--- src/rtl/crc_tx_arbiter_if.sv ---
// Parallel-side handshake and serial-line bundle of the CRC-4 transmit arbiter.
// Requesters drive the master side; the arbiter owns the slave side.
interface crc_tx_arbiter_if #(
  parameter int DATA_W = 8
);
  logic              i_req0;
  logic              i_req1;
  logic [DATA_W-1:0] i_data0;
  logic [DATA_W-1:0] i_data1;
  logic              o_ack0;
  logic              o_ack1;
  logic              o_bit;
  logic              o_bit_valid;
  logic              o_crc_flag;
  logic              o_frame_done;
  logic              o_owner;
  logic              o_busy;

  modport master (
    output i_req0, i_req1, i_data0, i_data1,
    input  o_ack0, o_ack1, o_bit, o_bit_valid, o_crc_flag, o_frame_done, o_owner, o_busy
  );

  modport slave (
    input  i_req0, i_req1, i_data0, i_data1,
    output o_ack0, o_ack1, o_bit, o_bit_valid, o_crc_flag, o_frame_done, o_owner, o_busy
  );
endinterface

--- src/rtl/crc_tx_arbiter.sv ---
// Round-robin two-requester scheduler that serialises the granted word MSB-first
// followed by its CRC-4; every output is registered.
module crc_tx_arbiter #(
  parameter int         DATA_W = 8,
  parameter logic [4:0] GPE    = 5'b10111
) (
  input  logic            i_clk,
  input  logic            i_reset,
  crc_tx_arbiter_if.slave bus
);

  localparam int CNT_W = $clog2(DATA_W + 4);
  localparam logic [CNT_W-1:0] CNT_ZERO = CNT_W'(0);
  localparam logic [CNT_W-1:0] CNT_ONE  = CNT_W'(1);
  localparam logic [CNT_W-1:0] CNT_DATA = CNT_W'(DATA_W - 1);
  localparam logic [CNT_W-1:0] CNT_CRC  = CNT_W'(3);

  typedef enum logic [1:0] {
    ST_IDLE = 2'd0,
    ST_DATA = 2'd1,
    ST_CRC  = 2'd2
  } state_t;

  function automatic logic [3:0] crc4_step(input logic [3:0] crc, input logic din);
    logic fb;
    fb = crc[3] ^ din;
    if (fb) begin
      return {crc[2:0], 1'b0} ^ GPE[3:0];
    end else begin
      return {crc[2:0], 1'b0};
    end
  endfunction

  state_t            state_r, state_nx_s;
  logic [DATA_W-1:0] shift_r, shift_nx_s;
  logic [3:0]        crc_r, crc_nx_s;
  logic [CNT_W-1:0]  cnt_r, cnt_nx_s;
  logic              ptr_r, ptr_nx_s;
  logic              grant_s, gnt_id_s;
  logic [DATA_W-1:0] sel_data_s;

  logic ack0_r, ack1_r, bit_r, valid_r, flag_r, done_r, owner_r, busy_r;
  logic ack0_nx_s, ack1_nx_s, bit_nx_s, valid_nx_s, flag_nx_s, done_nx_s, owner_nx_s, busy_nx_s;

  // ptr_r names the requester served last; on a tie the other one wins
  assign grant_s    = bus.i_req0 | bus.i_req1;
  assign gnt_id_s   = (bus.i_req0 & bus.i_req1) ? ~ptr_r : bus.i_req1;
  assign sel_data_s = gnt_id_s ? bus.i_data1 : bus.i_data0;

  // State register
  always_ff @(posedge i_clk) begin
    if (i_reset) begin
      state_r <= ST_IDLE;
    end else begin
      state_r <= state_nx_s;
    end
  end

  // Next-state decode: the counter marks the last cycle of DATA and CRC
  always_comb begin
    state_nx_s = state_r;
    case (state_r)
      ST_IDLE: if (grant_s) state_nx_s = ST_DATA; else state_nx_s = ST_IDLE;
      ST_DATA: if (cnt_r == CNT_ZERO) state_nx_s = ST_CRC; else state_nx_s = ST_DATA;
      ST_CRC:  if (cnt_r == CNT_ZERO) state_nx_s = ST_IDLE; else state_nx_s = ST_CRC;
      default: state_nx_s = ST_IDLE;
    endcase
  end

  // Output and datapath decode; the grant edge already presents the payload MSB
  always_comb begin
    ack0_nx_s  = 1'b0;
    ack1_nx_s  = 1'b0;
    bit_nx_s   = 1'b0;
    valid_nx_s = 1'b0;
    flag_nx_s  = 1'b0;
    done_nx_s  = 1'b0;
    owner_nx_s = 1'b0;
    shift_nx_s = shift_r;
    crc_nx_s   = crc_r;
    cnt_nx_s   = cnt_r;
    ptr_nx_s   = ptr_r;
    case (state_r)
      ST_IDLE: begin
        if (grant_s) begin
          ack0_nx_s  = ~gnt_id_s;
          ack1_nx_s  = gnt_id_s;
          bit_nx_s   = sel_data_s[DATA_W-1];
          valid_nx_s = 1'b1;
          owner_nx_s = gnt_id_s;
          shift_nx_s = {sel_data_s[DATA_W-2:0], 1'b0};
          crc_nx_s   = crc4_step(4'b0000, sel_data_s[DATA_W-1]);
          cnt_nx_s   = CNT_DATA;
          ptr_nx_s   = gnt_id_s;
        end else begin
          cnt_nx_s = CNT_ZERO;
        end
      end
      ST_DATA: begin
        valid_nx_s = 1'b1;
        owner_nx_s = owner_r;
        if (cnt_r == CNT_ZERO) begin
          bit_nx_s  = crc_r[3];
          flag_nx_s = 1'b1;
          crc_nx_s  = {crc_r[2:0], 1'b0};
          cnt_nx_s  = CNT_CRC;
        end else begin
          bit_nx_s   = shift_r[DATA_W-1];
          crc_nx_s   = crc4_step(crc_r, shift_r[DATA_W-1]);
          shift_nx_s = {shift_r[DATA_W-2:0], 1'b0};
          cnt_nx_s   = cnt_r - CNT_ONE;
        end
      end
      ST_CRC: begin
        if (cnt_r == CNT_ZERO) begin
          cnt_nx_s = CNT_ZERO;
        end else begin
          valid_nx_s = 1'b1;
          flag_nx_s  = 1'b1;
          owner_nx_s = owner_r;
          bit_nx_s   = crc_r[3];
          crc_nx_s   = {crc_r[2:0], 1'b0};
          cnt_nx_s   = cnt_r - CNT_ONE;
          done_nx_s  = (cnt_r == CNT_ONE);
        end
      end
      default: cnt_nx_s = CNT_ZERO;
    endcase
    busy_nx_s = (state_nx_s != ST_IDLE);
  end

  // Datapath and output registers; an aborted frame leaves nothing behind
  always_ff @(posedge i_clk) begin
    if (i_reset) begin
      shift_r <= '0;
      crc_r   <= 4'b0000;
      cnt_r   <= CNT_ZERO;
      ptr_r   <= 1'b1;
      ack0_r  <= 1'b0;
      ack1_r  <= 1'b0;
      bit_r   <= 1'b0;
      valid_r <= 1'b0;
      flag_r  <= 1'b0;
      done_r  <= 1'b0;
      owner_r <= 1'b0;
      busy_r  <= 1'b0;
    end else begin
      shift_r <= shift_nx_s;
      crc_r   <= crc_nx_s;
      cnt_r   <= cnt_nx_s;
      ptr_r   <= ptr_nx_s;
      ack0_r  <= ack0_nx_s;
      ack1_r  <= ack1_nx_s;
      bit_r   <= bit_nx_s;
      valid_r <= valid_nx_s;
      flag_r  <= flag_nx_s;
      done_r  <= done_nx_s;
      owner_r <= owner_nx_s;
      busy_r  <= busy_nx_s;
    end
  end

  assign bus.o_ack0       = ack0_r;
  assign bus.o_ack1       = ack1_r;
  assign bus.o_bit        = bit_r;
  assign bus.o_bit_valid  = valid_r;
  assign bus.o_crc_flag   = flag_r;
  assign bus.o_frame_done = done_r;
  assign bus.o_owner      = owner_r;
  assign bus.o_busy       = busy_r;

endmodule

--- src/flat_wrapper.sv ---
// flat-port wrapper written by rule: the top's interface ports become plain ports
module crc_tx_arbiter_flat 
#(
  parameter int         DATA_W = 8,
  parameter logic [4:0] GPE    = 5'b10111
)
  (i_clk, i_reset, bus_i_req0, bus_i_req1, bus_i_data0, bus_i_data1, bus_o_ack0, bus_o_ack1, bus_o_bit, bus_o_bit_valid, bus_o_crc_flag, bus_o_frame_done, bus_o_owner, bus_o_busy);
  crc_tx_arbiter_if #(.DATA_W(DATA_W)) bus_i ();
  input  logic i_clk;
  input  logic i_reset;
  input wire logic [$bits(bus_i.i_req0)-1:0] bus_i_req0;
  input wire logic [$bits(bus_i.i_req1)-1:0] bus_i_req1;
  input wire logic [$bits(bus_i.i_data0)-1:0] bus_i_data0;
  input wire logic [$bits(bus_i.i_data1)-1:0] bus_i_data1;
  output wire logic [$bits(bus_i.o_ack0)-1:0] bus_o_ack0;
  output wire logic [$bits(bus_i.o_ack1)-1:0] bus_o_ack1;
  output wire logic [$bits(bus_i.o_bit)-1:0] bus_o_bit;
  output wire logic [$bits(bus_i.o_bit_valid)-1:0] bus_o_bit_valid;
  output wire logic [$bits(bus_i.o_crc_flag)-1:0] bus_o_crc_flag;
  output wire logic [$bits(bus_i.o_frame_done)-1:0] bus_o_frame_done;
  output wire logic [$bits(bus_i.o_owner)-1:0] bus_o_owner;
  output wire logic [$bits(bus_i.o_busy)-1:0] bus_o_busy;
  assign bus_i.i_req0 = bus_i_req0;
  assign bus_i.i_req1 = bus_i_req1;
  assign bus_i.i_data0 = bus_i_data0;
  assign bus_i.i_data1 = bus_i_data1;
  assign bus_o_ack0 = bus_i.o_ack0;
  assign bus_o_ack1 = bus_i.o_ack1;
  assign bus_o_bit = bus_i.o_bit;
  assign bus_o_bit_valid = bus_i.o_bit_valid;
  assign bus_o_crc_flag = bus_i.o_crc_flag;
  assign bus_o_frame_done = bus_i.o_frame_done;
  assign bus_o_owner = bus_i.o_owner;
  assign bus_o_busy = bus_i.o_busy;
  crc_tx_arbiter #(.DATA_W(DATA_W), .GPE(GPE)) u_core (.i_clk(i_clk), .i_reset(i_reset), .bus(bus_i));
endmodule
--- config.mk ---
export PLATFORM = asap7
export DESIGN_NAME = crc_tx_arbiter_flat
export DESIGN_NICKNAME = d
export VERILOG_FILES = /design/src/rtl/crc_tx_arbiter_if.sv /design/src/rtl/crc_tx_arbiter.sv /design/src/flat_wrapper.sv
export SDC_FILE = /design/constraint.sdc
export NUM_CORES = 1
export LEC_CHECK = 0
export BUFFER_PORTS_ARGS = -buffer_cell BUFx2_ASAP7_75t_R
export CAP_MARGIN = 40
export CORE_MARGIN = 2.5
export CORE_UTILIZATION = 55
export CORNER = TC
export DETAILED_ROUTE_END_ITERATION = 10
export PLACE_DENSITY = 0.8
export SLEW_MARGIN = 20
export SYNTH_ARGS = -nofsm -noshare
export SYNTH_HDL_FRONTEND = slang
export SYNTH_SLANG_ARGS = --single-unit
export TNS_END_PERCENT = 10
--- constraint.sdc ---
# times in ps, capacitances in fF
create_clock -name i_clk -period 295 [get_ports i_clk]
set_input_delay 59 -clock i_clk [delete_from_list [all_inputs] [get_ports i_clk]]
set_output_delay 59 -clock i_clk [all_outputs]
set_load 2 [all_outputs]
* Word-level counts from Yosys, hierarchy flattened
Cells that the tools add are included.
** Storage, ports and cells
- Register bits :: 27
- Input port bits :: 20
- Output and inout port bits :: 8
- Logic and storage cells :: 74
** Operators by class
- Add/sub/neg operators :: 1
- Equal/unequal tests :: 7
- Mux-type cells :: 31
- Bitwise operators :: 10
- Reduce and logical (&&, ||, !) cells :: 12
** Operators by type and width (count)
- 8-bit two-way mux :: 3
- 4-bit one-hot mux with 3 select lines :: 2
- 4-bit two-way mux :: 4
- 8-bit one-hot mux with 2 select lines :: 1
- 3-bit two-way mux :: 4
- 1-bit two-way mux :: 10
- 1-bit one-hot mux with 3 select lines :: 3
- 1-bit inverter :: 6
- 2-bit one-hot mux with 3 select lines :: 1
- 3-bit AND reduction :: 2
- 3-bit OR reduction :: 2
- 4-bit by 1-bit equality test with 1-bit output (second input constant) :: 1
- 4-bit zero test :: 1
- 2-bit two-way mux :: 2
- 2-bit by 1-bit inequality test with 1-bit output (second input constant) :: 2
- 2-bit inequality test (second input constant) :: 2
- 2-bit AND reduction :: 2
- 2-bit nonzero test :: 2
- 4-bit by 1-bit subtractor with 4-bit output (second input constant) :: 1
- 3-bit inverter :: 1
- 3-bit nonzero test :: 1
- 2-bit by 1-bit equality test with 1-bit output (second input constant) :: 1
- 2-bit equality test (second input constant) :: 1
- 2-bit zero test :: 1
- 5 further kinds :: 5

* Depth between registers and ports, before layout
Gate-level depths: netlist of run 1.
- Depth in word-level cells :: 6
- Gate-level depth with buffers :: 7
- Mapped depth without buffers :: 5

* Least setup slack after synthesis of run 1
OpenSTA, ideal clock, no wires.
- Path kind :: register to register
- Start point :: register u_core.cnt_r[0]
- End point :: register u_core.crc_r[0]
- Arrival :: 223.6 ps
- Data required time :: 274.5 ps
- Path slack :: 50.9 ps
- Stages on the path, launching flop included :: 7
- Path buffers :: 1
- Clock period less this slack :: 244.1 ps
- Cell sequence :: DFFHQNx1 AND4x2 OR3x1 AND3x1 BUFx6f AOI21x1 AOI221x1
** On the way
- Word-level cells in the longest chain between the ends :: 3
** RTL lines
- from (decl) :: RTL line crc_tx_arbiter.sv:37 : logic [CNT_W-1:0] cnt_r, cnt_nx_s;
- from (signal assigned) :: RTL line crc_tx_arbiter.sv:150 : cnt_r <= cnt_nx_s;
- 4-bit zero test * :: RTL line crc_tx_arbiter.sv:102, crc_tx_arbiter.sv:115
- 3-bit two-way mux or 2-bit inequality test (tied branches)
- 4-bit one-hot mux with 3 select lines or 3-bit AND reduction (tied branches)
- to (signal assigned) :: RTL line crc_tx_arbiter.sv:149 : crc_r <= crc_nx_s;
- to (decl) :: RTL line crc_tx_arbiter.sv:36 : logic [3:0] crc_r, crc_nx_s;
Mark *: on every way between the ends. The rest lies on a longest branch, timed or not.
A chain may end at the register's enable or synchronous reset.

* Worst setup path in the final report of run 1
- Start point :: register u_core.cnt_r[2]
- End point :: register u_core.crc_r[1]
Same word-level chain as after synthesis.

==> results of run 1 <==
==> report_power, final <==
group	internal, mW	switching, mW
combinational	0.0506	0.0539
sequential	0.130	0.0128
clock	0.0107	0.0288
total	0.191	0.0955
==> metrics by stage <==
| stage | instance area (um^2) | instances | utilization | setup slack, ps |
|---|---|---|---|---|
| final | 22.8 | 221 | 0.682 | 19.8 |
| after global routing | 22.8 | 221 | 0.682 | 10.2 |
| after CTS | 22.8 | 221 | 0.682 | 19.5 |
| after detailed placement | 22.5 | 218 | 0.675 | 28.9 |
| after global placement | 22.5 | 218 | 0.675 | 33.9 |
| after floorplan | 19.4 | 149 | - | 50.9 |
==> critical path, stage by stage (launching register included) <==
cell      delay [ps]
DFFHQNx1          72
AND4x2            52
OR3x1             25
AND3x1            59
AOI21x1           32
AOI221x1          20
==> layout make-up <==
type                       instances  area (um^2)
clock buffer                       3        0.219
fill                             179         10.6
inverter                          21        0.948
multi-input combinational         97         10.4
sequential                        26         7.58
tap                               42         1.22
timing repair buffer              32         2.41
==> layout by cell type (no fill, tap or decap), types with 6 or more instances in the layout <==
master,netlist,layout
NOR2x1,8,8
AO32x1,7,7
DFFHQNx1,26,26
AND2x2,13,13
AO221x1,6,6
AO21x1,9,9
OA21x2,7,7
INVx1,20,20
NAND2x1,9,9
BUFx2,3,30
OR3x1,8,8
==> cells by family after synthesis <==
logic type,after synthesis,synth area share
xor gates and xnor gates,3,0.0248
DFF,26,0.392
AOI/OAI and AO/OA,45,0.276
and+or+nand+nor,49,0.235
buffers and inverters,26,0.0723
==> sequential cells by signal (all words and copies together) (netlist names) <==
name,count
u_core.bus.o_ack1,1
u_core.state_r,2
u_core.crc_r,4
u_core.bus.o_frame_done,1
u_core.cnt_r,4
u_core.bus.o_ack0,1
u_core.bus.o_bit,1
u_core.ptr_r,1
u_core.bus.o_crc_flag,1
u_core.bus.o_bit_valid,1
u_core.bus.o_busy,1
u_core.shift_r,7
u_core.bus.o_owner,1
==> metal layers <==
layer | track usage | wire length, um | up-vias
M5 | 0.0195 | 27 | 0
M7 | 0 | 0 | -
M6 | 0 | 0 | 0
M4 | 0.0221 | 41 | 18
M2 | 0.0680 | 128 | 734
M1 | - | - | 581
M3 | 0.0813 | 182 | 65
==> path summary, 6_finish.rpt <==
path                                            to  slack (ps)  depth (start not counted)
worst max-delay path               u_core.crc_r[1]          20                          5
worst min-delay path               u_core.crc_r[3]          40                          2
worst max register to register     u_core.crc_r[1]          20                          5
worst min register to register  u_core.bus.o_owner          51                          1
==> impl_metrics.toml, run 1 <==
[synth]
synth_area_leaders = "DFFHQNx1 39%, AND2x2 5.9%, AO221x1 4.5%"
synth_area_um2 = 19.4
ys_seq_area_frac = 0.392
synth_nets = 169
syn_inst = 149
ys_ff_latch = 26
synth_top_area_frac = 0.392
synthArstFlopShare = 0
synth_warnings = 1
synth_most_common_cell = "DFFHQNx1"
ys_types = 29
synth_top_area_cell = "DFFHQNx1"
synth_common_cells = "26 x DFFHQNx1, 20 x INVx1, 13 x AND2x2, 9 x AO21x1, 9 x NAND2x1"
ys.flop_type = "DFFHQNx1"
syn_avg_cell_area_um2 = 0.130

[cts]
cts_sinks = 26
clk_pin_slew_ps = 41
tritoncts = "built"
postCtsSetupBuffers = 0
h-tree-depth = 1
cts-resized-gates = 0
clock_latency_ps = 50
cts_buffer_depth = 2
cts-root-buf = "BUFx2"
cts_buffers = 3
cts-hold-fix-buffers = 0

[die]
dieArea_um2 = 120
row_count = 21
die_h_um = 10.9
ioPinCount = 28
start_util = 0.580
coreArea_um2 = 33.4
die_w_um = 10.9

[job]
cap_violations = 0

[placed_design]
gp_congestion = 0.481
portBuffers = 27
place.detailed.hpwl_um = 313

[route]
wl_um = 381
drcViolationCount = 0
wl_per_cell_um = 1.72
ant_nets = 0
drtIter0Drc = 40
detail_route.vias_per_cell = 6.33
vias = 1398
firstDrtPassIters = 3

[timing]
final_hold_viol_count = 0
holdWs_ps = 39.9
setup_viol = 0
fmax_mhz = 3630
rsz0062_at_grt = "no"
finalCriticalPeriod_ps = 275
worst_pin_slew_ps = 85.5
setup_tns_ps = 0
finalCritPeriodShare = 0.933
slew_headroom = 0.733
maxSlewViolCount = 0
skew_ps = 5.08

[outcome]
status = "finished, final reports clean"

[layout]
synthToLayoutAreaGrowth_pct = 17.5
nNetsFinal = 201
antennaDiodeCount = 0
drive_above_1_share = 0.385

[power_and_ir_drop]
p_per_area_nw_per_um2 = 12600
finalPower_uw = 287
p_leak_nw = 17.9
ir_drop_v = 0.00778

[worst_setup_path]
path_class = "reg -> reg"
critPathLaunch = "u_core.cnt_r[2]"
required_ps = 329
r2r_start = "u_core.cnt_r[2]"
critPathMaxFanout = 8
end_kind = "register"
startpoint_type = "register"
worstPathArrival_ps = 310

[worst_hold_path]
hp-start = "i_reset"
min_path_type = "in -> reg"

[grt]
overflow = 0
grt_max_degree = 15
grt_usage = 0.0391
grt_pass1_vias = 1401
grt_pass1_wl_um = 627
Note: power is estimated with default switching activity, not from simulation.
==> inputs of run 2 (changes only) <==
CTS_BUF_LIST = BUFx4_ASAP7_75t_R BUFx8_ASAP7_75t_R BUFx16f_ASAP7_75t_R   (was unset)
==> impl_metrics.toml, run 2 (synthesis results as in run 1) <==
[die]
dieArea_um2 = 120
coreArea_um2 = 33.4
row_count = 21
start_util = 0.580
die_w_um = 10.9
die_h_um = 10.9
ioPinCount = 28

[route]
drcViolationCount = 0
wl_um = 380
ant_nets = 0
drtIter0Drc = 40
firstDrtPassIters = 3
detail_route.vias_per_cell = 6.37
vias = 1407
wl_per_cell_um = 1.72

[layout]
top_register = "u_core.shift_r"
synthToLayoutAreaGrowth_pct = 18.0
post-route-util = 0.685
drive_above_1_share = 0.385
layout_common_cells = "27 x BUFx2, 26 x DFFHQNx1, 20 x INVx1"
largest_register_ffs = 7
design_area_um2 = 22.8
reg_top3 = "u_core.shift_r x7, u_core.cnt_r x4, u_core.crc_r x4"
antennaDiodeCount = 0
nNetsFinal = 201
layout_commonest_cell = "BUFx2"

[worst_setup_path]
end_kind = "register"
critPathLaunch = "u_core.cnt_r[2]"
worstPathArrival_ps = 310
startpoint_type = "register"
required_ps = 335
path_class = "reg -> reg"
r2r_start = "u_core.cnt_r[2]"
critPathMaxFanout = 8

[grt]
grt_usage = 0.0391
overflow = 0
grt_pass1_vias = 1401
grt_pass1_wl_um = 627
grt_max_degree = 15

[cts]
cts_buffers = 3
cts_sinks = 26
cts-hold-fix-buffers = 0
clock_latency_ps = 54
cts-root-buf = "BUFx4"
tritoncts = "built"
cts_buffer_depth = 2
h-tree-depth = 1
clk_pin_slew_ps = 26
postCtsSetupBuffers = 0
cts-resized-gates = 0

[timing]
final_hold_viol_count = 0
maxSlewViolCount = 0
postLayoutSetupSlackWorst_ps = 25.0
finalCriticalPeriod_ps = 270
setup_tns_ps = 0
slew_headroom = 0.733
rsz0062_at_grt = "no"
worst_pin_slew_ps = 85.5
setup_viol = 0
fmax_mhz = 3700
skew_ps = 3.26
finalCritPeriodShare = 0.915

[worst_hold_path]
min_path_type = "in -> reg"
hp-start = "i_reset"

[power_and_ir_drop]
ir_drop_v = 0.00816
p_per_area_nw_per_um2 = 12900
p_leak_nw = 18.0

[placed_design]
place.detailed.hpwl_um = 313
dpl_cell_area_um2 = 22.5
place_ws_ps = 28.9
gp_congestion = 0.481
portBuffers = 27

[outcome]
status = "finished, final reports clean"

[job]
cap_violations = 0
==> run 2: worst paths after layout <==
| check | to | slack, ps | cells after the start |
|---|---|---|---|
| setup / recovery | u_core.crc_r[1] | 25 | 5 |
| hold / removal | u_core.crc_r[3] | 40 | 2 |
| setup reg to reg | u_core.crc_r[1] | 25 | 5 |
| hold reg to reg | u_core.bus.o_owner | 52 | 1 |
==> run 2: layer usage <==
| layer | GRT usage | wire [um] | vias up |
|---|---|---|---|
| M2 | 0.0680 | 128 | 742 |
| M4 | 0.0221 | 41 | 18 |
| M6 | 0 | 0 | 0 |
| M7 | 0 | 0 | - |
| M5 | 0.0195 | 27 | 0 |
| M1 | - | - | 581 |
| M3 | 0.0813 | 183 | 66 |
==> run 2: worst max-delay path, stage by stage (launching register included) <==
cell and delay, ps:
DFFHQNx1 68, AND4x2 52, OR3x1 25, AND3x1 59, AOI21x1 32, AOI221x1 20
==> run 2: power by group <==
group	switching [mW]	internal (mW)	leakage, nW
clock	0.0288	0.0187	0.358
sequential	0.0128	0.130	5.85
combinational	0.0539	0.0506	11.8
total	0.0955	0.199	18.0
==> run 2: cell type report <==
cell class / instances / area, um^2
inverter: 21 / 0.948
clock buffer: 3 / 0.306
sequential: 26 / 7.58
timing repair buffer: 32 / 2.41
multi-input combinational: 97 / 10.4
fill: 178 / 10.5
tap: 42 / 1.22
==> run 2: per-stage QoR <==
stage	power (mW)	cells	hold slack [ps]
4_1_cts	0.297	221	39.0
5_1_grt	0.305	221	42.6
3_3_place_gp	0.250	218	51.9
2_1_floorplan	0.234	149	50.4
6_report	0.295	221	39.7
3_5_place_dp	0.252	218	52.6
==> inputs of run 3 (changes only) <==
GPL_TIMING_DRIVEN = 0   (was unset)
==> impl_metrics.toml, run 3 (synthesis results as in run 1) <==
[outcome]
status = "finished, final reports clean"

[layout]
antennaDiodeCount = 0
layout_common_cells = "29 x BUFx2, 26 x DFFHQNx1, 20 x INVx1"
synthToLayoutAreaGrowth_pct = 18.6
largest_register_ffs = 7
layout.cells.non_filler = 221
seqCellArea_um2 = 7.58
fill_cells = 182
layout_commonest_cell = "BUFx2"
drive_above_1_share = 0.385
reg_top3 = "u_core.shift_r x7, u_core.cnt_r x4, u_core.crc_r x4"
nNetsFinal = 200
multi_input_area_um2 = 10.4
design_area_um2 = 23.0
top_register = "u_core.shift_r"

[worst_setup_path]
required_ps = 338
path_class = "reg -> reg"
worstPathArrival_ps = 302
critPathMaxFanout = 8
end_kind = "register"
slowest_delay_ps = 77
cp_slowest_cell = "DFFHQNx1"
crit_chain = "AND4x2 > OR3x1 > AND3x1 > BUFx6f > AOI21x1 > AOI221x1"
r2r_setup_slack_ps = 36
startpoint_type = "register"

[timing]
skew_ps = 3.25
rsz0062_at_grt = "no"
finalCriticalPeriod_ps = 259
setup_viol = 0
fmax_mhz = 3860
postLayoutSetupSlackWorst_ps = 36.2
finalCritPeriodShare = 0.877
final_hold_viol_count = 0
worst_pin_slew_ps = 73.0
maxSlewViolCount = 0
slew_headroom = 0.772
setup_tns_ps = 0

[placed_design]
placed_cells = 217
place.detailed.hpwl_um = 299
portBuffers = 26
place_ws_ps = 38.2
dpl_cell_area_um2 = 22.5
gp_congestion = 0.465

[cts]
cts-resized-gates = 0
clock_latency_ps = 55
clk_pin_slew_ps = 28
postCtsSetupBuffers = 0
cts_buffer_depth = 2
cts-root-buf = "BUFx4"
cts_sinks = 26
tritoncts = "built"
cts-hold-fix-buffers = 0
h-tree-depth = 1
cts_buffers = 3

[die]
ioPinCount = 28
die_h_um = 10.9
row_count = 21
die_w_um = 10.9
dieArea_um2 = 120
coreArea_um2 = 33.4
start_util = 0.580

[job]
cap_violations = 0

[route]
wl_um = 376
routed-wl-m3_um = 182
firstDrtPassIters = 2
wl_m2_um = 127
detail_route.vias_per_cell = 6.27
ant_nets = 0
drtIter0Drc = 29
top_layer = "M5"
wl_m4_um = 46
wl_per_cell_um = 1.70
drcViolationCount = 0
vias = 1386

[grt]
grt_max_degree = 15
grt_pass1_wl_um = 617
overflow = 0
grt_pass1_vias = 1334
grt_usage = 0.0394

[worst_hold_path]
min_path_type = "in -> reg"

[power_and_ir_drop]
p_leak_nw = 18.1
ir_drop_v = 0.0119
p_per_area_nw_per_um2 = 13500
run 3: changes by cell type in the layout (fill, tap and decap cells not counted):
| cell | change |
|---|---|
| BUFx2 | +2 |
| BUFx8 | +1 |
| BUFx3 | -4 |
| BUFx6f | +1 |
run 3: final timing paths:
| path | from | to | cells past startpoint |
|---|---|---|---|
| max | u_core.cnt_r[0] | u_core.crc_r[1] | 6 |
| min | i_reset | u_core.bus.o_bit_valid | 2 |
| max reg2reg | u_core.cnt_r[0] | u_core.crc_r[1] | 6 |
| min reg2reg | u_core.bus.o_owner | u_core.bus.o_owner | 1 |
run 3: metrics by stage:
step                hold WS, ps  utilization  power, mW
detailed placement         54.3        0.674      0.252
global route               37.1        0.688      0.319
finish                     37.4        0.688      0.309
floorplan                  50.4            -      0.234
CTS                        37.4        0.688      0.310
global placement           52.0        0.674      0.250
run 3: per-layer routing:
layer	GRT usage	vias to the layer above
M6	0	0
M2	0.0691	707
M5	0.0165	0
M1	-	580
M3	0.0800	82
M7	0	-
M4	0.0271	17
run 3: worst max-delay path: cells and delay by family, from the launching register on:
| kind | cells | cell delay [ps] |
|---|---|---|
| compound gates | 2 | 35 |
| buf+inv | 1 | 23 |
| simple gates | 3 | 109 |
| flops | 1 | 77 |
run 3: where the power goes:
part / leakage (nW) / internal (mW) / switching, mW
sequential: 5.85 / 0.130 / 0.0139
combinational: 11.7 / 0.0507 / 0.0523
clock: 0.597 / 0.0299 / 0.0323
total: 18.1 / 0.211 / 0.0985
run 3: cell type report:
type                            count  share of cell area
Timing Repair Buffer               26              0.0825
Inverter                           21              0.0413
Tap cell                           42              0.0533
Clock buffer                        4              0.0210
Multi-Input combinational cell     97               0.452
Buffer                              5              0.0197
Sequential cell                    26               0.330
